--- config.mk ---
export PLATFORM = ihp-sg13g2
export DESIGN_NAME = mc_controller
export DESIGN_NICKNAME = d
export VERILOG_FILES = /design/src/rtl/mc_controller.sv
export SDC_FILE = /design/constraint.sdc
export NUM_CORES = 1
export LEC_CHECK = 0
export BUFFER_PORTS_ARGS = -buffer_cell sg13g2_buf_2
export CAP_MARGIN = 20
export CORE_MARGIN = 25
export CORE_UTILIZATION = 50
export DETAILED_ROUTE_END_ITERATION = 12
export GPL_ROUTABILITY_DRIVEN = 1
export PLACE_DENSITY = 0.77
export SLEW_MARGIN = 20
export SYNTH_ARGS = -nofsm -noshare
export SYNTH_HDL_FRONTEND = slang
export SYNTH_SLANG_ARGS = --single-unit
--- constraint.sdc ---
create_clock -name clk -period 3.41 [get_ports clk]
set_clock_uncertainty 0.15 [all_clocks]
set_input_delay 0.341 -clock clk [delete_from_list [all_inputs] [get_ports clk]]
set_output_delay 0.341 -clock clk [all_outputs]
set_load 0.01 [all_outputs]
--- src/rtl/mc_controller.sv ---
// Multi-cycle control FSM for the RV32 core: drives datapath selects and strobes per state.
// Optional MC_ILLEGAL_TRAP_EN: undecoded opcodes park the FSM in a TRAP state with illegal=1.
module mc_controller #(
  parameter int unsigned INSTRET_W = 32
) (
  input  logic                 clk,
  input  logic                 rst,
  input  logic [6:0]           op,
  input  logic [2:0]           funct3,
  input  logic                 funct7b5,
  input  logic                 zero,
  input  logic                 mem_ready,
  output logic                 PCWrite,
  output logic                 AdrSrc,
  output logic                 MemWrite,
  output logic                 IRWrite,
  output logic [1:0]           ResultSrc,
  output logic [1:0]           ALUSrcA,
  output logic [1:0]           ALUSrcB,
  output logic [1:0]           ImmSrc,
  output logic [2:0]           ALUcontrol,
  output logic                 RegWrite,
  output logic                 illegal,
  output logic [3:0]           state_dbg,
  output logic [INSTRET_W-1:0] instret
);

  typedef enum logic [3:0] {
    StFetch    = 4'd0,
    StDecode   = 4'd1,
    StMemAdr   = 4'd2,
    StMemRead  = 4'd3,
    StMemWb    = 4'd4,
    StMemWrite = 4'd5,
    StExecR    = 4'd6,
    StExecI    = 4'd7,
    StAluWb    = 4'd8,
    StBeq      = 4'd9,
    StJal      = 4'd10,
    StTrap     = 4'd11
  } state_e;

  localparam logic [6:0] OpLoad  = 7'b0000011;
  localparam logic [6:0] OpStore = 7'b0100011;
  localparam logic [6:0] OpR     = 7'b0110011;
  localparam logic [6:0] OpI     = 7'b0010011;
  localparam logic [6:0] OpBeq   = 7'b1100011;
  localparam logic [6:0] OpJal   = 7'b1101111;

  localparam logic [2:0] AluAdd = 3'b000;
  localparam logic [2:0] AluSub = 3'b001;
  localparam logic [2:0] AluAnd = 3'b010;
  localparam logic [2:0] AluOr  = 3'b011;
  localparam logic [2:0] AluSlt = 3'b101;

  state_e               state_q, state_d;
  logic [INSTRET_W-1:0] instret_q;
  logic [2:0]           alu_funct;
  logic                 pc_write, mem_write, ir_write, reg_write;

  always_ff @(posedge clk or negedge rst) begin
    if (!rst) begin
      state_q   <= StFetch;
      instret_q <= '0;
    end else begin
      state_q <= state_d;
      // Retire on every return to FETCH; fetch stalls stay in FETCH and do not count.
      if (state_q != StFetch && state_d == StFetch) begin
        instret_q <= instret_q + INSTRET_W'(1);
      end
    end
  end

  // Subtract only for R-type (op[5]) with funct7b5; I-type funct7 bits are immediate.
  always_comb begin
    alu_funct = AluAdd;
    case (funct3)
      3'b000:  alu_funct = (op[5] & funct7b5) ? AluSub : AluAdd;
      3'b010:  alu_funct = AluSlt;
      3'b110:  alu_funct = AluOr;
      3'b111:  alu_funct = AluAnd;
      default: alu_funct = AluAdd;
    endcase
  end

  always_comb begin
    ImmSrc = 2'b00;
    case (op)
      OpStore: ImmSrc = 2'b01;
      OpBeq:   ImmSrc = 2'b10;
      OpJal:   ImmSrc = 2'b11;
      default: ImmSrc = 2'b00;
    endcase
  end

  always_comb begin
    state_d    = state_q;
    pc_write   = 1'b0;
    mem_write  = 1'b0;
    ir_write   = 1'b0;
    reg_write  = 1'b0;
    AdrSrc     = 1'b0;
    ResultSrc  = 2'b00;
    ALUSrcA    = 2'b00;
    ALUSrcB    = 2'b00;
    ALUcontrol = AluAdd;

    unique case (state_q)
      StFetch: begin
        ALUSrcB   = 2'b10;
        ResultSrc = 2'b10;
        if (mem_ready) begin
          ir_write = 1'b1;
          pc_write = 1'b1;
          state_d  = StDecode;
        end
      end
      StDecode: begin
        ALUSrcA = 2'b01;
        ALUSrcB = 2'b01;
        case (op)
          OpLoad, OpStore: state_d = StMemAdr;
          OpR:             state_d = StExecR;
          OpI:             state_d = StExecI;
          OpBeq:           state_d = StBeq;
          OpJal:           state_d = StJal;
`ifdef MC_ILLEGAL_TRAP_EN
          default:         state_d = StTrap;
`else
          default:         state_d = StFetch;
`endif
        endcase
      end
      StMemAdr: begin
        ALUSrcA = 2'b10;
        ALUSrcB = 2'b01;
        state_d = (op == OpLoad) ? StMemRead : StMemWrite;
      end
      StMemRead: begin
        AdrSrc = 1'b1;
        if (mem_ready) state_d = StMemWb;
      end
      StMemWb: begin
        ResultSrc = 2'b01;
        reg_write = 1'b1;
        state_d   = StFetch;
      end
      StMemWrite: begin
        AdrSrc    = 1'b1;
        mem_write = 1'b1;
        if (mem_ready) state_d = StFetch;
      end
      StExecR: begin
        ALUSrcA    = 2'b10;
        ALUcontrol = alu_funct;
        state_d    = StAluWb;
      end
      StExecI: begin
        ALUSrcA    = 2'b10;
        ALUSrcB    = 2'b01;
        ALUcontrol = alu_funct;
        state_d    = StAluWb;
      end
      StAluWb: begin
        reg_write = 1'b1;
        state_d   = StFetch;
      end
      StBeq: begin
        ALUSrcA    = 2'b10;
        ALUcontrol = AluSub;
        pc_write   = zero;
        state_d    = StFetch;
      end
      StJal: begin
        ALUSrcA  = 2'b01;
        ALUSrcB  = 2'b10;
        pc_write = 1'b1;
        state_d  = StAluWb;
      end
`ifdef MC_ILLEGAL_TRAP_EN
      StTrap: begin
        state_d = StTrap;
      end
`endif
      default: begin
        state_d = StFetch;
      end
    endcase
  end

  // FETCH strobes depend on mem_ready, so they must be masked while reset is held.
  assign PCWrite  = pc_write & rst;
  assign IRWrite  = ir_write & rst;
  assign RegWrite = reg_write & rst;
  assign MemWrite = mem_write & rst;

`ifdef MC_ILLEGAL_TRAP_EN
  assign illegal = (state_q == StTrap);
`else
  assign illegal = 1'b0;
`endif

  assign state_dbg = state_q;
  assign instret   = instret_q;

endmodule

==> summary.txt, run 1 <==
Synth
  – Sequential area share after synthesis: 0.461
  – Synthesized cell area: 3830 um2
  – Top cells by area, synth: dfrbpq_1, xnor2_1, nand2_1
  – Synthesized instance count: 240
  – Main synth FF type: dfrbpq_1
  – Syn nets: 255
  – Share of the synthesized area in the top cell type: 0.461
  – YS warnings: 1
  – Top cells by count, synth: dfrbpq_1, xnor2_1, nand2_1, nor2_1, inv_1
  – Most frequent cell after synthesis: dfrbpq_1
  – Library cells used by synthesis: 30
  – Yosys reg bits: 36
  – Cell type with the largest total area after synthesis: dfrbpq_1
  – Mean post-synth cell area: 15.9 um2

Floorplanning
  – Core area: 7220 um2
  – # IOs: 68
  – Initial Utilization: 0.530
  – Die span in y: 137 um
  – # Taps: 0
  – # rows: 22
  – Die W: 137 um
  – Die ar.: 18900 um2

Clocking
  – Setup repair bufs after CTS: 0
  – Clock-pin slew of the registers on the worst-case setup and hold paths: 0.04 ns
  – Post-CTS sizing: 0
  – H-tree depth: 3
  – Hold buffer count at CTS: 0
  – Clock Latency Late Sink: 0.22 ns
  – CTS tree: done
  – Clock root cell: buf_4
  – Clock sink total: 36
  – Clock Path Buffers: 2
  – Number of buffers created by CTS: 9

Drt
  – DR vias/cell: 5.85
  – Routed Antenna Nets: 0
  – Metal3 WL: 3.53 mm
  – DRC errors left: 0
  – WL Metal4: 104 um
  – Routed Wire Length: 8.05 mm
  – WL Metal2: 4.42 mm
  – WL per Instance: 25.0 um
  – Via count: 1885
  – Initial drt markers: 142
  – DRT Pass-1 Iters: 4

Global routing
  – GRT Total Usage: 0.0583
  – Vias in the first global route: 1979
  – Metal2 Usage GRT: 0.143
  – GR Util Metal4: 0
  – Largest net degree at the start of global routing: 9
  – GR Util Metal3: 0.0952
  – Antenna violations before repair: 0
  – Grt total ovfl: 0
  – Gr busiest metal: Metal2
  – First-pass GRT wire length: 12.7 mm

Timing
  – Max-fanout violation count: 0
  – TNS Setup: 0 ns
  – Slew headroom: 0.875
  – Unrepaired setup endpoints after global routing: no
  – Tcrit/Tclk final: 0.585
  – Final setup violating endpoints: 0
  – Hold violation count in the final report: 0
  – Worst-Margin Slew: 0.313 ns
  – Post-layout min period: 2.00 ns
  – Achievable Freq: 0.501 GHz
  – Final Max Slew Viols: 0

Hold path
  – Min-delay src: instret[31]$_DFFE_PN0P_
  – WHS Path Cells: 1
  – Hold endpoint: instret[31]$_DFFE_PN0P_
  – Worst hold path type: flip-flop to flip-flop

Worst setup path
  – Crit Path Max Fanout: 8
  – Worst Path Required: 3.36 ns
  – RR Startpoint: state_dbg[2]$_DFF_PN0_
  – Reg-to-reg endpoint: instret[27]$_DFFE_PN0P_
  – CP Capture Type: flip-flop
  – Crit path DAT: 1.95 ns
  – Setup crit start kind: flip-flop
  – Worst R2R Setup Slack: 1.41 ns
  – Worst R2R Path Depth: 10
  – Critical path class: flip-flop to flip-flop

Place
  – RD Place Congestion: 0.511
  – Port bufs: 66
  – DP HPWL: 6.45 mm

Finish
  – Fill count: 401
  – FF/Latch Area: 1760 um2
  – Area occupied by multi-input gates: 1870 um2
  – Fin nets: 335
  – # diodes: 0
  – P&R area growth vs syn: 19.9%
  – Share of layout cells above drive strength 1: 0.248

Power
  – Pwr Density: 208 nW/um2
  – Worst vdd ir: 2.09 mV
  – Post-layout power: 0.000956 W
  – Leak: 185 nW

Run
  – Max Cap Violations: 0

Outcome
  – Status: finished clean
## registers in the layout (all words and copies together) (netlist names)
| register | cells |
|---|---|
| instret | 32 |
| state_dbg | 4 |
## area by class of cell
cell class              count  area share
clock buffers               9      0.0285
repair buffers             82       0.156
tie cells                   1     0.00158
inverters                  14      0.0166
clock inverters             4     0.00475
multi-input cells         176       0.408
flip-flops and latches     36       0.384
## per-stage QoR
step / worst slack [ns] / instance area (um2) / utilization / instances / hold WS, ns
2_1_floorplan: 1.65 / 3830 / - / 240 / 0.131
3_3_place_gp: 1.39 / 4430 / 0.614 / 309 / 0.117
3_5_place_dp: 1.28 / 4430 / 0.614 / 309 / 0.117
4_1_cts: 1.42 / 4590 / 0.635 / 322 / 0.128
5_1_grt: 1.23 / 4590 / 0.635 / 322 / 0.138
6_report: 1.41 / 4590 / 0.635 / 322 / 0.125
## worst max path at each step
stage	from	to	slack [ns]	depth (start not counted)
after floorplan	op[2]	instret[13]$_DFFE_PN0P_	1.65	9
final	state_dbg[2]$_DFF_PN0_	instret[27]$_DFFE_PN0P_	1.41	10
after detailed placement	op[2]	instret[27]$_DFFE_PN0P_	1.28	10
after CTS	state_dbg[2]$_DFF_PN0_	instret[27]$_DFFE_PN0P_	1.42	10
after global routing	state_dbg[1]$_DFF_PN0_	instret[27]$_DFFE_PN0P_	1.23	10
after global placement	op[2]	instret[27]$_DFFE_PN0P_	1.39	10
## power by group
group	internal, W	total, W	switching [W]
Combinational	0.0000551	0.000121	0.0000658
Clock	0.000100	0.000199	0.0000984
Sequential	0.000614	0.000636	0.0000222
Total	0.000769	0.000956	0.000186
## critical path, cell delays in order (launching register included)
cell and delay, ns:
dfrbpq_1 0.25, buf_1 0.17, inv_1 0.10, nor3_1 0.06
o21ai_1 0.10, nand4_1 0.23, nor3_2 0.18, buf_1 0.17
buf_1 0.18, nand4_1 0.17, xnor2_1 0.12
## layout by cell type, fill, tap and decap left out, drive strengths merged
cell    synthesis  routed
buf            13      91
dfrbpq         36      36
xnor2          27      27
nand2          22      22
inv            14      18
nor2           15      15
nor3           15      15
nand3          13      13
nand4          13      13
o21ai           9       9
nor4            8       8
a21oi           7       7
xor2            7       7
nor2b           6       6
and2            6       6
nand2b          5       5
or2             5       5
and4            4       4
or3             3       3
a22oi           3       3
a21o            2       2
a221oi          2       2
and3            2       2
or4             1       1
nand3b          1       1
tielo           1       1
## routing by layer
metal,part of all wire,vias to the layer above
Metal5,0,-
Metal4,0.013,0
Metal3,0.44,21
Metal2,0.55,853
Metal1,-,1011
## kinds of logic (layout without fill, tap and decap cells)
family / after synthesis / count (layout) / synth area share
buffers and inverters: 27 / 109 / 0.0479
and+or+nand+nor: 119 / 119 / 0.300
AOI/OAI and AO/OA: 23 / 23 / 0.0607
xor gates and xnor gates: 34 / 34 / 0.129
DFF: 36 / 36 / 0.461
other: 1 / 1 / 0.00190
No activity file was read; power rests on OpenSTA's default activity.
==> run 2: changes to the inputs <==
--- a/config.mk
+++ b/config.mk
@@ -5,13 +5,14 @@
 export SDC_FILE = /design/constraint.sdc
 export NUM_CORES = 1
 export LEC_CHECK = 0
+export ABC_AREA = 1
 export BUFFER_PORTS_ARGS = -buffer_cell sg13g2_buf_2
 export CAP_MARGIN = 20
 export CORE_MARGIN = 25
 export CORE_UTILIZATION = 50
 export DETAILED_ROUTE_END_ITERATION = 12
 export GPL_ROUTABILITY_DRIVEN = 1
-export PLACE_DENSITY = 0.77
+export PLACE_DENSITY = 0.78
 export SLEW_MARGIN = 20
 export SYNTH_ARGS = -nofsm -noshare
 export SYNTH_HDL_FRONTEND = slang
==> constraint.sdc (replaced) <==
create_clock -name clk -period 2.06 [get_ports clk]
set_clock_uncertainty 0.15 [all_clocks]
set_input_delay 0.206 -clock clk [delete_from_list [all_inputs] [get_ports clk]]
set_output_delay 0.206 -clock clk [all_outputs]
set_load 0.01 [all_outputs]
==> run 2 against run 1 <==
Compared with the run above: global-route usage down 0.19 points; final cell count up 0.31%; first-iteration DRC count down 28%; highest routed layer unchanged; register-to-register slack worse by 1.2 ns; clock-buffer cell count unchanged; sequential cell count unchanged; critical path type unchanged; critical path depth up 6; non-clock buffer count down 7.
==> summary.txt, run 2 <==
Power
  – Post-layout power: 0.00160 W (+67%)
  – Pwr Density: 366 nW/um2 (+76%)
  – Worst vdd ir: 8.32 mV (+300%)
  – Switching power: 0.000311 W (+67%)
  – Clock group share of total power: 0.200 (-0.008)
  – Pint: 0.00129 W (+68%)
  – Leak: 165 nW (-11%)
  – Switching part of the total power: 0.194 (-0.000671)
  – Logic pwr share: 0.135 (+0.008)
  – Sequential Power Share: 0.665 (about the same)

Global routing
  – First-pass GRT wire length: 11.3 mm (-11%)
  – Grt total ovfl: 0 (unchanged)
  – Vias in the first global route: 1793 (-9.4%)
  – Largest net degree at the start of global routing: 9 (unchanged)
  – GRT Total Usage: 0.0565 (-0.00187)
  – Antenna violations before repair: 0 (unchanged)

Synth
  – Mean post-synth cell area: 15.0 um2 (-5.7%)
  – Top cells by count, synth: dfrbpq_1, nand2_1, inv_1, nor2_1, nand3_1
  – Main synth FF type: dfrbpq_1
  – Sequential area share after synthesis: 0.497 (+0.0363)
  – Proportion of synthesized area in mux cells: 0 (unchanged)
  – Fraction of synthesized cell area in xor and xnor cells: 0.0818 (-0.0471)
  – Most frequent cell after synthesis: dfrbpq_1
  – Top cells by area, synth: dfrbpq_1, nand2_1, xnor2_1
  – Compound-cell area share of the yosys netlist: 0.0450 (-0.0157)
  – Syn nets: 251 (-1.6%)
  – Share of the synthesized area in the top cell type: 0.497 (+0.0363)
  – Cell type with the largest total area after synthesis: dfrbpq_1
  – Yosys reg bits: 36 (unchanged)
  – YS warnings: 1 (unchanged)
  – Synthesized instance count: 236 (-1.7%)
  – Largest family of logic cells by synthesized area: simple AND/OR/NAND/NOR gates
  – Post-synthesis simple-gate area fraction: 0.317 (+0.0169)
  – Synthesized cell area: 3550 um2 (-7.3%)
  – Library cells used by synthesis: 26 (-13%)

Worst setup path
  – Crit Path Max Fanout: 5 (-3)
  – CP delay by family, top: simple AND/OR/NAND/NOR gates
  – CP max stage cell: dfrbpq_1
  – Critical Path Max Stage Delay: 0.22 ns (-0.03 ns)
  – WP buf/inv: 3 (-1)
  – Levels on crit path: 16 (+6)
  – Critical path class: flip-flop to flip-flop
  – Worst R2R Path Depth: 16 (+6)
  – Crit path DAT: 1.80 ns (-0.15 ns)
  – CP cell instances: nor2_2 > inv_2 > nor2_2 > inv_2 > nand2_2 > nor2_2 > nand2_2 > nor3_2 > nand3_1 > nor3_2 > nand3_1 > buf_4 > nor3_2 > nand2_1 > nand2_1 > nand2_1
  – Worst Path Required: 2.02 ns (-1.34 ns)
  – CP Capture Type: flip-flop
  – Setup crit start kind: flip-flop

Drt
  – DRC errors left: 0 (unchanged)
  – Via count: 1702 (-9.7%)
  – Routed Wire Length: 7.23 mm (-10%)
  – WL per Instance: 22.4 um (-11%)
  – DRT Pass-1 Iters: 4 (unchanged)
  – DR vias/cell: 5.27 (-10%)
  – Initial drt markers: 102 (-28%)
  – Routed Antenna Nets: 0 (unchanged)

Floorplanning
  – # rows: 21 (-4.5%)
  – Core area: 6630 um2 (-8.2%)
  – Die span in y: 134 um (-2.4%)
  – Die ar.: 18000 um2 (-4.7%)
  – # IOs: 68 (unchanged)
  – Die W: 134 um (-2.4%)
  – Initial Utilization: 0.535 (+0.00540)
  – # Taps: 0 (unchanged)

Clocking
  – Clock sink total: 36 (unchanged)
  – H-tree depth: 3 (unchanged)
  – Clock root cell: buf_4
  – Clock Latency Late Sink: 0.22 ns (about the same)
  – CTS tree: done
  – Number of buffers created by CTS: 9 (unchanged)
  – Clock-pin slew of the registers on the worst-case setup and hold paths: 0.04 ns (about the same)
  – Clock Path Buffers: 2 (unchanged)

Place
  – DP HPWL: 6.03 mm (-6.4%)
  – RD Place Congestion: 0.528 (+3.3%)
  – Port bufs: 66 (unchanged)

Timing
  – Final setup violating endpoints: 0 (unchanged)
  – TNS Setup: 0 ns (unchanged)
  – Tcrit/Tclk final: 0.897 (+0.312)
  – Worst-Margin Slew: 0.228 ns (-0.0851 ns)
  – Slew headroom: 0.909 (+0.0339)
  – Unrepaired setup endpoints after global routing: no
  – Hold violation count in the final report: 0 (unchanged)
  – Max-fanout violation count: 0 (unchanged)
  – Post-layout min period: 1.85 ns (-0.148 ns)
  – Achievable Freq: 0.541 GHz (+8.0%)
  – Final Max Slew Viols: 0 (unchanged)

Finish
  – Share of layout cells above drive strength 1: 0.313 (+0.0642)
  – Commonest non-fill, non-tap cell in the layout: buf_2
  – Fin nets: 336 (+0.30%)
  – # diodes: 0 (unchanged)
  – Max reg flops: 32 (unchanged)
  – P&R area growth vs syn: 23.2%
  – Commonest cells after routing, fill and taps aside: buf_2, inv_1, dfrbpq_1

Outcome
  – Status: finished clean

Run
  – Max Cap Violations: 0 (unchanged)

Hold path
  – Worst hold path type: input pin to asynchronous set/reset pin
==> run 2: worst paths after layout <==
path,startpoint,endpoint,slack (ns)
min in group clk,instret[31]$_DFFE_PN0P_,instret[31]$_DFFE_PN0P_,0.14
max,state_dbg[2]$_DFF_PN0_,instret[30]$_DFFE_PN0P_,0.21
max in group asynchronous,rst,instret[13]$_DFFE_PN0P_,1.18
min reg2reg,instret[31]$_DFFE_PN0P_,instret[31]$_DFFE_PN0P_,0.14
min,rst,instret[26]$_DFFE_PN0P_,0.06
max reg2reg,state_dbg[2]$_DFF_PN0_,instret[30]$_DFFE_PN0P_,0.21
==> run 2: worst register-to-register path, stage delays in order, from the launching register on <==
cell and delay (ns):
dfrbpq_1 0.22, nor2_2 0.09, inv_2 0.05, nor2_2 0.05
inv_2 0.05, nand2_2 0.06, nor2_2 0.05, nand2_2 0.06
nor3_2 0.09, nand3_1 0.12, nor3_2 0.17, nand3_1 0.15
buf_4 0.12, nor3_2 0.14, nand2_1 0.08, nand2_1 0.04
nand2_1 0.04
==> run 2: per-stage QoR <==
stage               setup slack (ns)  utilization  area [um2]  hold slack, ns  instances
finish                         0.213        0.659        4370          0.0616        323
detailed placement            0.0759        0.632        4190           0.135        308
global placement               0.137        0.632        4190           0.120        308
floorplan                      0.262            -        3550           0.135        236
global route                  0.0138        0.659        4370          0.0541        323
CTS                           0.0615        0.655        4340          0.0575        321
==> run 2: cell type report <==
type,count,area (um2)
fillers,349,2260
flip-flops and latches,36,1760
multi-input cells,163,1580
repair buffers,75,671
inverters,35,196
clock buffers,9,131
clock inverters,4,21.8
tie cells,1,7.26
==> run 2: routing by layer <==
layer,GRT usage,wire [um]
Metal2,0.144,3990
Metal3,0.0880,3210
Metal4,0,22
Metal5,0,0
==> run 2: what timing repair did <==
action | in CTS | in global routing
resized for setup | 0 | 1
setup buffers | 0 | 2
hold buffers | 0 | 0
endpoints found under the setup margin | 0 | 8
endpoints found under the hold margin | 0 | 0
==> run 2: logic make-up (layout without fill, tap and decap cells) <==
group,after synthesis,after routing
buffers and inverters,36,123
xor gates and xnor gates,20,20
other,1,1
and+or+nand+nor,126,126
AOI/OAI and AO/OA,17,17
DFF,36,36
==> run 2: power groups by stage <==
stage,registers (W),clock network (W),logic [W]
3_3_place_gp,0.00107,0,0.000216
5_1_grt,0.00107,0.000360,0.000245
4_1_cts,0.00106,0.000328,0.000221
3_5_place_dp,0.00108,0,0.000220
6_report,0.00106,0.000320,0.000216
2_1_floorplan,0.00108,0,0.0000969
==> run 3: changes to the inputs <==
==> constraint.sdc (replaced) <==
create_clock -name clk -period 2.06 [get_ports clk]
set_clock_uncertainty 0.15 [all_clocks]
set_input_delay 0.103 -clock clk [delete_from_list [all_inputs] [get_ports clk]]
set_output_delay 0.103 -clock clk [all_outputs]
set_load 0.01 [all_outputs]
==> run 3 against run 2 <==
Compared with the run above: non-clock buffer count decreased by 1; power decreased by 0.18%; cell area decreased by 0.12%; first-iteration DRC count increased by 18%; register-to-register slack got worse by 0.04 ns; via count increased by 0.18%; largest cell class unchanged; largest power group unchanged.
==> summary.txt, run 3 (synthesis results as in run 2) <==
Finish
  – # diodes: 0 (unchanged)
  – Final core utilization: 0.658 (-0.000822)
  – Commonest cells after routing, fill and taps aside: buf_2, inv_1, dfrbpq_1
  – Share of layout cells above drive strength 1: 0.311 (-0.00213)
  – Max reg flops: 32 (unchanged)
  – Fin nets: 335 (-0.30%)
  – P&R area growth vs syn: 23.1%
  – Commonest non-fill, non-tap cell in the layout: buf_2

Clocking
  – Clock Path Buffers: 2 (unchanged)
  – Clock sink total: 36 (unchanged)
  – Clock root cell: buf_4
  – H-tree depth: 3 (unchanged)
  – CTS tree: done
  – Number of buffers created by CTS: 9 (unchanged)
  – Post-CTS sizing: 0 (unchanged)
  – Clock Latency Late Sink: 0.22 ns (about the same)
  – Clock-pin slew of the registers on the worst-case setup and hold paths: 0.04 ns (about the same)

Timing
  – Hold violation count in the final report: 0 (unchanged)
  – Tcrit/Tclk final: 0.917 (+0.0198)
  – Final Max Slew Viols: 0 (unchanged)
  – Achievable Freq: 0.530 GHz (-2.2%)
  – Slew headroom: 0.904 (-0.00556)
  – Worst hold slack: 0.0307 ns (-0.0310 ns)
  – Final setup violating endpoints: 0 (unchanged)
  – Max-fanout violation count: 0 (unchanged)
  – Worst-Margin Slew: 0.242 ns (+0.0139 ns)
  – Post-layout min period: 1.89 ns (+0.0407 ns)
  – PnR worst setup slack: 0.172 ns (-0.0407 ns)

Floorplanning
  – Initial Utilization: 0.535 (unchanged)
  – # Taps: 0 (unchanged)
  – Die span in y: 134 um (unchanged)
  – Die W: 134 um (unchanged)
  – # rows: 21 (unchanged)
  – # IOs: 68 (unchanged)
  – Die ar.: 18000 um2 (unchanged)
  – Core area: 6630 um2 (unchanged)

Power
  – Sequential Power Share: 0.666 (about the same)
  – Pwr Density: 366 nW/um2 (about the same)
  – Logic pwr share: 0.134 (about the same)
  – Switching part of the total power: 0.193 (-0.00147)
  – Leak: 161 nW (-2.6%)
  – Clock group share of total power: 0.201 (about the same)
  – Switching power: 0.000308 W (-0.94%)
  – Worst vdd ir: 13.4 mV (+62%)
  – Pint: 0.00129 W (about the same)

Worst setup path
  – Critical Path Max Stage Delay: 0.22 ns (about the same)
  – CP Capture Type: flip-flop
  – Setup crit start kind: flip-flop
  – Crit path DAT: 1.85 ns (+0.05 ns)
  – CP delay by family, top: simple AND/OR/NAND/NOR gates
  – Crit Path Max Fanout: 5 (unchanged)
  – CP max stage cell: dfrbpq_1
  – Setup crit start: instret[0]$_DFFE_PN0P_
  – Critical path class: flip-flop to flip-flop
  – WP buf/inv: 1 (-2)
  – Worst Path Required: 2.02 ns (about the same)
  – CP cell instances: nand3_1 > nor2_2 > nand4_1 > nor3_1 > nand3_1 > nor3_2 > nand3_1 > buf_4 > nor3_2 > nand2_1 > nand2_1 > nand2_1
  – RR Startpoint: instret[0]$_DFFE_PN0P_

Drt
  – DRC errors left: 0 (unchanged)
  – Via count: 1705 (+0.18%)
  – DRT Pass-1 Iters: 4 (unchanged)
  – DR vias/cell: 5.30 (+0.49%)
  – Routed Wire Length: 7.54 mm (+4.3%)
  – Routed Antenna Nets: 0 (unchanged)
  – Initial drt markers: 120 (+18%)
  – WL per Instance: 23.4 um (+4.6%)

Outcome
  – Status: finished clean

Hold path
  – Min-delay src: op[6]
  – Worst hold path type: input pin to flip-flop

Global routing
  – Grt total ovfl: 0 (unchanged)
  – GRT Total Usage: 0.0572 (+0.000732)
  – Largest net degree at the start of global routing: 9 (unchanged)
  – Vias in the first global route: 1735 (-3.2%)
  – Antenna violations before repair: 0 (unchanged)
  – First-pass GRT wire length: 11.2 mm (-1.2%)

Place
  – Port bufs: 66 (unchanged)
  – RD Place Congestion: 0.536 (+1.4%)
  – Place WS: 0.0658 ns (-0.0101 ns)
  – DP HPWL: 6.21 mm (+3.0%)

Run
  – Max Cap Violations: 0 (unchanged)
[run 3: layout make-up]
class                      instances  area (um2)
fill                             360        2260
sequential                        36        1760
multi-input combinational        163        1570
timing repair buffer              74         673
inverter                          35         196
clock buffer                       9         131
clock inverter                     4        21.8
tie                                1        7.26
[run 3: final timing paths]
path                                           end  slack (ns)  cells after the start
max in group asynchronous  instret[22]$_DFFE_PN0P_        1.03                      4
min in group asynchronous  instret[28]$_DFFE_PN0P_        0.30                      2
min                         state_dbg[2]$_DFF_PN0_        0.03                      5
max reg2reg                instret[30]$_DFFE_PN0P_        0.17                     12
min reg2reg                instret[31]$_DFFE_PN0P_        0.14                      1
max                        instret[30]$_DFFE_PN0P_        0.17                     12
[run 3: tightest hold or removal path, stage by stage]
cell	delay, ns
buf_2	0.06
nor3_2	0.04
nand2_1	0.03
nand2_1	0.05
nand2_2	0.05
[run 3: repair_timing]
item | in CTS | in global routing
setup buffers | 0 | 1
hold buffers | 1 | 0
endpoints found under the setup margin | 0 | 8
hold endpoints to repair | 2 | 0
[run 3: per-layer routing]
layer,vias up,global-route usage,routed length [um]
Metal5,-,0,0
Metal4,0,0.00155,149
Metal3,24,0.0846,3150
Metal1,938,-,-
Metal2,743,0.150,4240
[run 3: power by group through the flow]
stage	Clock [W]	Combinational [W]	Sequential, W
6_report	0.000320	0.000213	0.00106
5_1_grt	0.000363	0.000242	0.00107
4_1_cts	0.000331	0.000218	0.00107
3_5_place_dp	0	0.000216	0.00108
2_1_floorplan	0	0.0000969	0.00108
3_3_place_gp	0	0.000215	0.00107
[run 3: stage by stage]
stage	instance area (um2)	power, W	instances	setup TNS (ns)
2_1_floorplan	3550	0.00118	236	0
3_3_place_gp	4180	0.00129	307	0
3_5_place_dp	4180	0.00129	307	0
4_1_cts	4350	0.00161	321	0
5_1_grt	4370	0.00168	322	-0.0375
6_report	4370	0.00160	322	0
